[config.mk]
export PLATFORM = ihp-sg13g2
export DESIGN_NAME = serial
export DESIGN_NICKNAME = d
export VERILOG_FILES = /design/src/rtl/encode_pkg.sv /design/src/rtl/counter.sv /design/src/rtl/serial.sv
export SDC_FILE = /design/constraint.sdc
export NUM_CORES = 1
export LEC_CHECK = 0
export ABC_CLOCK_PERIOD_IN_PS = 1210
export CAP_MARGIN = 20
export CORE_AREA = 22 22 85 88
export DETAILED_ROUTE_END_ITERATION = 10
export DIE_AREA = 0 0 107 110
export DONT_BUFFER_PORTS = 1
export PLACE_DENSITY = 0.78
export SLEW_MARGIN = 25
export SYNTH_ARGS = -nofsm -noshare
export SYNTH_HDL_FRONTEND = slang
export SYNTH_SLANG_ARGS = --single-unit
[constraint.sdc]
create_clock -name i_clk -period 1.21 [get_ports i_clk]
set_clock_uncertainty 0.05 [all_clocks]
set_input_delay 0.0605 -clock i_clk [delete_from_list [all_inputs] [get_ports i_clk]]
set_output_delay 0.0605 -clock i_clk [all_outputs]
set_load 0.05 [all_outputs]
[src/rtl/encode_pkg.sv]
// Shared definitions for the encode path blocks.
// Holds the serializer state type so later encode blocks can reuse it.
package encode_pkg;

    typedef enum logic {
        IDLE  = 1'b0,
        SHIFT = 1'b1
    } t_ser_state;

endpackage : encode_pkg

[src/rtl/counter.sv]
// Modulo up/down counter, wrapping between 0 and p_scale.
// o_wrap flags an increment out of p_scale or a decrement out of 0.
module counter #(
    parameter int p_scale = 7,
    localparam int LP_W = (p_scale > 0) ? $clog2(p_scale + 1) : 1
) (
    input  logic            i_clk,
    input  logic            i_rst,
    input  logic            i_inc,
    input  logic            i_dec,
    output logic [LP_W-1:0] o_val,
    output logic            o_wrap
);

    localparam logic [LP_W-1:0] LP_TOP  = LP_W'(p_scale);
    localparam logic [LP_W-1:0] LP_ZERO = {LP_W{1'b0}};
    localparam logic [LP_W-1:0] LP_ONE  = LP_W'(1);

    logic [LP_W-1:0] r_val;
    logic            w_up;
    logic            w_dn;

    assign w_up   = i_inc & ~i_dec;
    assign w_dn   = i_dec & ~i_inc;
    assign o_val  = r_val;
    assign o_wrap = (w_up && (r_val == LP_TOP)) || (w_dn && (r_val == LP_ZERO));

    // Count register; simultaneous inc and dec cancel out.
    always_ff @(posedge i_clk) begin
        if (i_rst) begin
            r_val <= LP_ZERO;
        end else if (w_up) begin
            r_val <= (r_val == LP_TOP) ? LP_ZERO : r_val + LP_ONE;
        end else if (w_dn) begin
            r_val <= (r_val == LP_ZERO) ? LP_TOP : r_val - LP_ONE;
        end else begin
            r_val <= r_val;
        end
    end

endmodule : counter

[src/rtl/serial.sv]
// Parallel-to-serial converter: MSB-first, one bit per step strobe,
// with a one-word holding register for gapless back-to-back words.
module serial
    import encode_pkg::*;
#(
    parameter int p_width = 8
) (
    input  logic               i_clk,
    input  logic               i_rst,
    input  logic [p_width-1:0] i_dat,
    input  logic               i_wr,
    output logic               o_rdy,
    input  logic               i_stp,
    output logic               o_val,
    output logic               o_stp,
    output logic               o_lst,
    output logic               o_bsy
);

    localparam int                LP_IW   = $clog2(p_width);
    localparam logic [LP_IW-1:0]  LP_LAST = LP_IW'(p_width - 1);

    t_ser_state         r_state;
    t_ser_state         w_state_nxt;
    logic [p_width-1:0] r_sh;
    logic [p_width-1:0] r_hd;
    logic               r_hf;
    logic [LP_IW-1:0]   w_idx;
    logic               w_acc;
    logic               w_stp;
    logic               w_lst;
    logic               w_load;
    logic               w_idx_clr;
    logic               w_unused_wrap;

    assign w_acc  = i_wr & ~r_hf;
    assign w_stp  = i_stp && (r_state == SHIFT) && !i_rst;
    // Last bit is decoded from the index value, so it also holds for non-power-of-two widths.
    assign w_lst  = w_stp && (w_idx == LP_LAST);
    assign w_load = ((r_state == IDLE) && w_acc) || w_lst;
    assign w_idx_clr = i_rst | w_load;

    assign o_rdy = ~r_hf;
    assign o_stp = w_stp;
    assign o_lst = w_lst;
    assign o_val = r_sh[p_width-1];
    assign o_bsy = (r_state == SHIFT);

    counter #(
        .p_scale (p_width - 1)
    ) u_idx (
        .i_clk  (i_clk),
        .i_rst  (w_idx_clr),
        .i_inc  (w_stp),
        .i_dec  (1'b0),
        .o_val  (w_idx),
        .o_wrap (w_unused_wrap)
    );

    // Next-state decode: leave SHIFT only when the last bit goes with nothing queued.
    always_comb begin
        w_state_nxt = r_state;
        case (r_state)
            IDLE: begin
                if (w_acc) begin
                    w_state_nxt = SHIFT;
                end else begin
                    w_state_nxt = IDLE;
                end
            end
            SHIFT: begin
                if (w_lst && !r_hf && !w_acc) begin
                    w_state_nxt = IDLE;
                end else begin
                    w_state_nxt = SHIFT;
                end
            end
            default: w_state_nxt = IDLE;
        endcase
    end

    // State, shift and holding registers.
    always_ff @(posedge i_clk) begin
        if (i_rst) begin
            r_state <= IDLE;
            r_sh    <= {p_width{1'b0}};
            r_hd    <= {p_width{1'b0}};
            r_hf    <= 1'b0;
        end else begin
            r_state <= w_state_nxt;
            if (r_state == IDLE) begin
                if (w_acc) begin
                    r_sh <= i_dat;
                end
            end else if (w_lst) begin
                if (r_hf) begin
                    r_sh <= r_hd;
                    r_hf <= 1'b0;
                end else if (w_acc) begin
                    r_sh <= i_dat;
                end else begin
                    r_sh <= {p_width{1'b0}};
                end
            end else begin
                if (w_stp) begin
                    r_sh <= {r_sh[p_width-2:0], 1'b0};
                end
                if (w_acc) begin
                    r_hd <= i_dat;
                    r_hf <= 1'b1;
                end
            end
        end
    end

endmodule : serial

==> results of run 1 <==
==> worst max-delay path, delay by kind of cell, from the launching register on <==
| family | cells | cell delay, ns |
|---|---|---|
| buf+inv | 3 | 0.41 |
| flops | 1 | 0.27 |
| simple gates | 1 | 0.13 |
==> per-layer routing <==
metal,up-vias,global-route usage,wire length (µm)
Metal5,-,0,3
Metal4,2,0,228
Metal3,54,0.0691,1520
Metal2,471,0.135,2180
Metal1,546,-,-
==> metrics by stage <==
stage                     power [mW]  setup WS [ns]  hold slack, ns  instance area (µm²)
after global routing            1.41        0.00129          0.0496                 2500
after CTS                       1.37         0.0458          0.0388                 2480
final                           1.36         0.0885          0.0542                 2500
after global placement          1.11          0.192          0.0702                 2250
after detailed placement        1.11          0.120          0.0739                 2250
after floorplan                 1.09         0.0265           0.120                 2260
==> repair_timing <==
action,CTS,global route
gates resized for setup,0,2
setup endpoints to repair,0,2
hold buffers,10,0
hold endpoints to repair,20,0
setup buffers,0,0
==> cell usage in the layout, fill, tap and decap left out, types with 2 or more instances in the layout <==
cell           instances
a21o_1                 7
inv_1                  7
dlygate4sd3_1         10
buf_2                  7
a21oi_1               11
buf_1                 11
xnor2_1                2
nand3_1               37
nand3b_1               2
nor2_1                 2
nand2_1               10
tiehi                 21
o21ai_1               11
and2_1                 3
dfrbpq_1              21
and3_1                 2
==> path summary, 6_finish.rpt <==
| check | endpoint | slack (ns) |
|---|---|---|
| max | o_stp | 0.09 |
| max reg2reg | r_hd[6] | 0.09 |
| min | r_sh[0] | 0.05 |
| min reg2reg | r_hd[4] | 0.28 |
==> flip-flops by register name (all words and copies together), names as in the netlist <==
signal       count
r_sh             8
r_hd             8
r_hf             1
o_bsy            1
u_idx.o_val      3
==> synth_stat cells (all sizes together) <==
| master | n |
|---|---|
| nand3 | 37 |
| dfrbpq | 21 |
| a21oi | 11 |
| o21ai | 11 |
| nand2 | 10 |
| buf | 9 |
| a21o | 7 |
| inv | 6 |
| and2 | 3 |
| nor2 | 3 |
| and3 | 2 |
| nand2b | 2 |
| nand3b | 2 |
| xnor2 | 2 |
| a221oi | 1 |
| a22oi | 1 |
| nand4 | 1 |
| nor2b | 1 |
| nor3 | 1 |
| tiehi | 1 |
| xor2 | 1 |
==> cell type report <==
class	count	area [µm²]
inverters	6	47.2
repair buffers	24	285
tie cells	21	152
fillers	219	1540
clock buffers	5	45.4
multi-input cells	96	922
flip-flops and latches	21	1030
clock inverters	3	16.3
==> report_power, final <==
group          switching, mW  internal, mW
Clock                  0.146        0.0899
Sequential            0.0208         0.980
Combinational         0.0744        0.0506
==> cell families (layout without fill, tap and decap cells) <==
logic type | count (synthesis) | in the layout
other cells | 1 | 21
simple gates | 62 | 62
xor+xnor | 3 | 3
compound gates | 31 | 31
buf+inv | 15 | 38
flops | 21 | 21
==> flow_summary.toml, run 1 <==
[clock_tree]
clk_latency_ns = 0.20
cts_tree = "done"
clkTransAtPathRegs_ns = 0.06
cts_made_buffers = 5
cts_max_path_buffers = 2
htreeDepth = 2
clock_sinks = 21
cts_root_buffer = "buf_2"

[logic_synthesis]
synth_xor_area_frac = 0.0207
synth_comb_area_leader = "simple AND/OR/NAND/NOR gates"
yosysUniqueCellTypes = 26
yosys_register_bits = 21
synth_largest_area_cell = "dfrbpq_1"
syn_inst = 133
synth_mux_area_frac = 0
avgSynthCellArea_um2 = 15.9
synth-simple-area-share = 0.266
netlist_area_um2 = 2110
synth_top_area_share = 0.488
yosys_warnings = 1
synth_compound_area_frac = 0.149
yosysSeqAreaShare = 0.488
synthTopCellsByArea = "dfrbpq_1 (49%), nand3_1 (16%), a21oi_1 (4.7%)"

[die]
core-area_um2 = 4040
start_util = 0.522
die_area_um2 = 11800
die_w_um = 107
dieHeight_um = 110
rows = 17
tapCellCount = 0
ios = 17

[global_route]
grt_pass1_vias = 1021
grt-ovfl-total = 0
grt_usage = 0.0492
antenna_found_initial = 0
grt_first_pass_wirelength_mm = 6.19
grt_max_degree = 13

[drt]
drtPass1Iterations = 4
via_per_inst = 6.10
drcViolationCount = 0
post_drt_wl_per_cell_um = 22.3
drtAntennaViolNets = 0
via_count = 1073
drt-total-wl_mm = 3.93
drt_iter0_markers = 84

[worst_hold_path]
hold_path.class = "input pin to flop"
min_path_cells = 4
min_from = "i_stp"

[layout]
finalNonFillerCells = 176
layout-drive-gt1-share = 0.0682
syn_to_final_growth_pct = 18.4
diodes = 0
final_util = 0.618
final_nets = 187

[placed_design]
dp_cells = 156
hpwl_mm = 2.94
place.gp.congestion = 0.471
port_buffers = 0

[critical_path]
reg2reg_from = "o_bsy"
worstSetupPathType = "flop to primary output"
cp-start-kind = "flop"
cp.required_ns = 1.10
max_stage_delay_ns = 0.27
cp-end-kind = "primary output"
cp_common_cell = "buf_1"
startpoint = "o_bsy"
arrival_ns = 1.01
crit_fanout = 8
reg2reg_depth = 6
cp_slowest_cell = "dfrbpq_1"
path_cells = "nand3b_1, buf_1, inv_2, buf_1"

[timing]
slew_viol_final = 0
relSlewSlack = 0.893
fmax_mhz = 892
setup_viol = 0
tightest_slew_ns = 0.269
fin_crit_sh = 0.927
finalHoldViolations = 0
totalNegativeSetupSlack_ns = 0
min_period_ns = 1.12
rsz0062_at_grt = "no"
drv_fanout = 0

[status]
status = "completed"

[power]
ir_drop_mv = 7.15
power_density_nw_per_um2 = 545
power_leakage_nw = 107

[job]
maxCapViolCount = 0
No activity file was read; power rests on OpenSTA's default activity.
==> inputs of run 2 (changes only) <==
--- a/config.mk
+++ b/config.mk
@@ -5,13 +5,14 @@
 export SDC_FILE = /design/constraint.sdc
 export NUM_CORES = 1
 export LEC_CHECK = 0
+export ABC_AREA = 1
 export ABC_CLOCK_PERIOD_IN_PS = 1210
 export CAP_MARGIN = 20
-export CORE_AREA = 22 22 85 88
+export CORE_MARGIN = 22
+export CORE_UTILIZATION = 55
 export DETAILED_ROUTE_END_ITERATION = 10
-export DIE_AREA = 0 0 107 110
 export DONT_BUFFER_PORTS = 1
-export PLACE_DENSITY = 0.78
+export PLACE_DENSITY = 0.79
 export SLEW_MARGIN = 25
 export SYNTH_ARGS = -nofsm -noshare
 export SYNTH_HDL_FRONTEND = slang
==> flow_summary.toml, run 2 <==
[timing]
finalHoldViolations = 0
fin_crit_sh = 0.924
timing.final.ws_setup_ns = 0.0919
min_period_ns = 1.12
holdWs_ns = 0.00892
relSlewSlack = 0.906
fmax_mhz = 894
setup_viol = 0
slew_viol_final = 0
tightest_slew_ns = 0.235
drv_fanout = 0

[clock_tree]
cts_tree = "done"
htreeDepth = 2
cts_max_path_buffers = 2
clock_sinks = 21
cts_root_buffer = "buf_2"
clk_latency_ns = 0.20
clkTransAtPathRegs_ns = 0.07
cts_made_buffers = 5

[layout]
diodes = 0
final_nets = 215
final_util = 0.688
final_common_cell = "nand2_1"
syn_to_final_growth_pct = 19.4
stdcell_area_um2 = 2590
mostFrequentLayoutCells = "nand2_1 (34), inv_1 (24), tiehi (21)"
layout-drive-gt1-share = 0.0931

[power]
power_frac_comb = 0.136
ir_drop_mv = 3.98
switching_share = 0.197
switching_power_uw = 288
power_density_nw_per_um2 = 564
clkPwrFrac = 0.167
p_seq_frac = 0.698
internal-power_mw = 1.18
power_leakage_nw = 86.5

[critical_path]
cp.required_ns = 1.25
reg2reg_from = "u_idx.o_val[0]"
cp_common_cell = "nand2_1"
cp_slowest_cell = "dfrbpq_2"
cp-start-kind = "flop"
cp-end-kind = "flop"
crit_fanout = 8
rrSetupSlack_ns = 0.09
worstSetupPathType = "flop to flop"
max_stage_delay_ns = 0.22
rr_endpoint = "r_sh[4]"
path_cells = "nand2_1, nor2b_2, nand2_2, nand2_2, buf_8, nand2_1, nand2_1, nand2_1, nor2b_1, nor2b_1"
arrival_ns = 1.16
reg2reg_depth = 10

[die]
dieHeight_um = 107
rows = 16
die_w_um = 107
core-area_um2 = 3770
ios = 17
start_util = 0.576
tapCellCount = 0
die_area_um2 = 11400

[drt]
drtAntennaViolNets = 0
via_count = 1072
via_per_inst = 5.25
drt-total-wl_mm = 3.77
drcViolationCount = 0
drt_iter0_markers = 58
drtPass1Iterations = 4
post_drt_wl_per_cell_um = 18.5

[placed_design]
dpl_worst_slack_ns = 0.0828
postPlaceCellArea_um2 = 2340
port_buffers = 0
hpwl_mm = 2.86
place.gp.congestion = 0.481

[logic_synthesis]
avgSynthCellArea_um2 = 13.9
netlist_area_um2 = 2170
synth.most_common_cell = "nand2_1"
synth_top_area_share = 0.473
synth_largest_area_cell = "dfrbpq_1"
synth_flop_cell = "dfrbpq_1"
yosysUniqueCellTypes = 18
yosys_register_bits = 21
syn_inst = 156
synth_common_cells = "nand2_1 (34), dfrbpq_1 (21), inv_1 (21)"
yosys_warnings = 1
synthTopCellsByArea = "dfrbpq_1 (47%), nand2_1 (11%), a21oi_1 (8.3%)"
yosysSeqAreaShare = 0.473

[worst_hold_path]
hold_path.class = "input pin to flop"
min_path_cells = 3
min_from = "i_rst"
min_to = "r_hd[7]"

[global_route]
grt_pass1_vias = 1108
antenna_found_initial = 0
grt_usage = 0.0513
grt_first_pass_wirelength_mm = 6.18
grt_max_degree = 9
grt-ovfl-total = 0

[job]
maxCapViolCount = 0

[status]
status = "completed"
run 2: changes by cell type in the layout (fill, tap and decap cells not counted), sizes merged, moves of 2 or more:
cell	delta
a21o	-7
a21oi	+9
and2	-3
and3	-2
buf	+2
inv	+15
nand2	+28
nand3	-26
nor2	+6
nor2b	+13
xnor2	-2
run 2: layer usage:
layer	wire (µm)	vias up	GRT usage	share of wire
Metal1	-	580	-	-
Metal2	2110	456	0.145	0.56
Metal3	1470	36	0.0702	0.39
Metal4	197	0	0	0.052
Metal5	0	-	0	0
run 2: cell type report:
type                       count  area [µm²]
fill                         189        1180
clock inverter                 3        16.3
timing repair buffer          26         318
inverter                      21         114
clock buffer                   5        45.4
tie                           21         152
sequential                    21        1030
multi-input combinational    107         916
run 2: worst max-delay path by stage:
stage              startpoint  endpoint  slack (ns)  cells after the start
2_1_floorplan           o_bsy   r_sh[1]       -0.07                     10
3_3_place_gp            o_bsy   r_sh[5]        0.12                      8
3_5_place_dp   u_idx.o_val[0]   r_sh[4]        0.08                     10
4_1_cts        u_idx.o_val[0]     o_lst        0.02                      6
5_1_grt        u_idx.o_val[0]   r_sh[3]      -0.001                     10
6_report       u_idx.o_val[0]   r_sh[4]        0.09                     10
run 2: per-stage QoR:
stage | setup TNS (ns) | cells | total power, mW
finish | 0 | 204 | 1.46
floorplan | -0.458 | 176 | 1.18
global placement | 0 | 183 | 1.20
global route | -0.00131 | 204 | 1.52
detailed placement | 0 | 183 | 1.21
CTS | 0 | 200 | 1.46
run 2: logic make-up (layout without fill, tap and decap cells):
kind of cell,count (synthesis),after routing,share of synthesized area
AND/OR/NAND/NOR,77,77,0.295
AO/OA/AOI/OAI,30,30,0.125
buffers and inverters,27,55,0.104
flip-flops,21,21,0.473
other,1,21,0.00334
run 2: repair_timing:
| action | CTS | global route |
|---|---|---|
| setup endpoints to repair | 0 | 13 |
| setup buffers | 0 | 3 |
| hold buffers | 9 | 1 |
| resized for setup | 0 | 4 |
| hold endpoints to repair | 17 | 1 |
run 2: power groups by stage:
| stage | clock [mW] | sequential [mW] | combinational [mW] |
|---|---|---|---|
| global route | 0.271 | 1.02 | 0.221 |
| floorplan | 0 | 1.04 | 0.146 |
| global placement | 0 | 1.04 | 0.162 |
| detailed placement | 0 | 1.04 | 0.167 |
| finish | 0.244 | 1.02 | 0.199 |
| CTS | 0.247 | 1.02 | 0.189 |
run 2: worst max-delay path: cells and delay by family (launching register included):
family,cells,cell delay (ns)
buf+inv,1,0.11
flops,1,0.22
simple gates,9,0.65
==> inputs of run 3 (changes only) <==
==> constraint.sdc (replaced) <==
create_clock -name i_clk -period 1.21 [get_ports i_clk]
set_clock_uncertainty 0.05 [all_clocks]
set_input_delay 0.0605 -clock i_clk [delete_from_list [all_inputs] [get_ports i_clk]]
set_output_delay 0.0605 -clock i_clk [all_outputs]
set_load 0.01 [all_outputs]
==> flow_summary.toml, run 3 (synthesis gave the netlist of run 2 again) <==
[placed_design]
hpwl_mm = 2.80
postPlaceCellArea_um2 = 2320
port_buffers = 0
place.gp.congestion = 0.486

[job]
maxCapViolCount = 0

[critical_path]
cp-end-kind = "flop"
cp_common_cell = "inv_1"
path_cells = "inv_1, nand2_1, inv_1, nand3_1, buf_4, buf_2, buf_1, a21oi_1"
cp.required_ns = 1.23
worstSetupPathType = "flop to flop"
rrSetupSlack_ns = 0.11
cp_slowest_cell = "dfrbpq_1"
crit_fanout = 8
reg2reg_from = "r_hf"
max_stage_delay_ns = 0.21
cp-start-kind = "flop"
arrival_ns = 1.12
startpoint = "r_hf"

[clock_tree]
cts_tree = "done"
cts_made_buffers = 5
cts_root_buffer = "buf_2"
htreeDepth = 2
cts_max_path_buffers = 2
clock_sinks = 21
clkTransAtPathRegs_ns = 0.06
clk_latency_ns = 0.19

[layout]
final_nets = 212
final_common_cell = "nand2_1"
diodes = 0
mostFrequentLayoutCells = "nand2_1 (34), inv_1 (24), tiehi (21)"
layout-drive-gt1-share = 0.109
stdcell_area_um2 = 2560
syn_to_final_growth_pct = 17.8

[die]
die_w_um = 107
dieHeight_um = 107
tapCellCount = 0
core-area_um2 = 3770
start_util = 0.576
rows = 16
die_area_um2 = 11400
ios = 17

[drt]
post_drt_wl_per_cell_um = 18.2
wl_metal4_um = 62
drt-total-wl_mm = 3.66
via_per_inst = 5.14
dr_wl_metal3_mm = 1.63
drt_iter0_markers = 36
drtPass1Iterations = 4
drtAntennaViolNets = 0
drcViolationCount = 0
wl_metal2_mm = 1.97
via_count = 1034

[timing]
drv_fanout = 0
tightest_slew_ns = 0.199
relSlewSlack = 0.921
fmax_mhz = 907
min_period_ns = 1.10
slew_viol_final = 0
rsz0062_at_grt = "no"
totalNegativeSetupSlack_ns = 0
fin_crit_sh = 0.911
setup_viol = 0
finalHoldViolations = 0

[global_route]
antenna_found_initial = 0
grt_first_pass_wirelength_mm = 6.20
grt_pass1_vias = 1063
grt_max_degree = 9
grt-ovfl-total = 0
grt_usage = 0.0510

[worst_hold_path]
hold_path.class = "input pin to flop"
min_from = "i_rst"

[status]
status = "completed"

[power]
power_leakage_nw = 86.0
ir_drop_mv = 4.60
power_density_nw_per_um2 = 561
## run 3: changes by cell type in the layout (fill, tap and decap cells not counted)
| cell | previous run | this run |
|---|---|---|
| dlygate4sd3_1 | 10 | 9 |
| buf_2 | 8 | 11 |
| buf_1 | 11 | 6 |
| buf_8 | 2 | 1 |
| buf_4 | 0 | 1 |
## run 3: worst paths after layout
path | cells after the start | end
max | 8 | r_hd[5]
min | 3 | r_hd[7]
max reg2reg | 8 | r_hd[5]
min reg2reg | 2 | r_hd[4]
## run 3: per-stage QoR
step	power [mW]	instances	hold slack, ns	utilization	setup WS, ns
2_1_floorplan	1.16	176	0.125	-	0.121
3_3_place_gp	1.18	182	0.0729	0.614	0.105
3_5_place_dp	1.19	182	0.0761	0.614	0.0627
4_1_cts	1.44	199	0.00531	0.669	0.0302
5_1_grt	1.50	201	0.0139	0.678	0.00246
6_report	1.44	201	0.0207	0.678	0.108
## run 3: worst max-delay path, delay by kind of cell (launching register included)
family                 cells  cell delay (ns)
AO/OA/AOI/OAI              1             0.08
buffers and inverters      5             0.46
flip-flops                 1             0.21
AND/OR/NAND/NOR            2             0.19
## run 3: cell type report
| type | count | area [µm²] |
|---|---|---|
| Clock buffer | 5 | 45.4 |
| Timing Repair Buffer | 23 | 283 |
| Inverter | 21 | 114 |
| Multi-Input combinational cell | 107 | 916 |
| Sequential cell | 21 | 1030 |
| Tie cell | 21 | 152 |
| Fill cell | 203 | 1210 |
| Clock inverter | 3 | 16.3 |
## run 3: where the power goes
| part | switching [mW] | internal (mW) | total, mW |
|---|---|---|---|
| Combinational | 0.0984 | 0.0864 | 0.185 |
| Sequential | 0.0182 | 0.999 | 1.02 |
| Clock | 0.146 | 0.0899 | 0.236 |
## run 3: layer usage
| metal | part of all wire | vias to the layer above | track usage |
|---|---|---|---|
| Metal4 | 0.017 | 0 | 0 |
| Metal3 | 0.44 | 8 | 0.0790 |
| Metal2 | 0.54 | 453 | 0.132 |
| Metal5 | 0 | - | 0 |
| Metal1 | - | 573 | - |
## run 3: timing repair
item | CTS | global route
endpoints found under the setup margin | 0 | 14
setup buffers | 0 | 2
resized for setup | 0 | 6
hold buffers | 9 | 0
endpoints found under the hold margin | 17 | 0
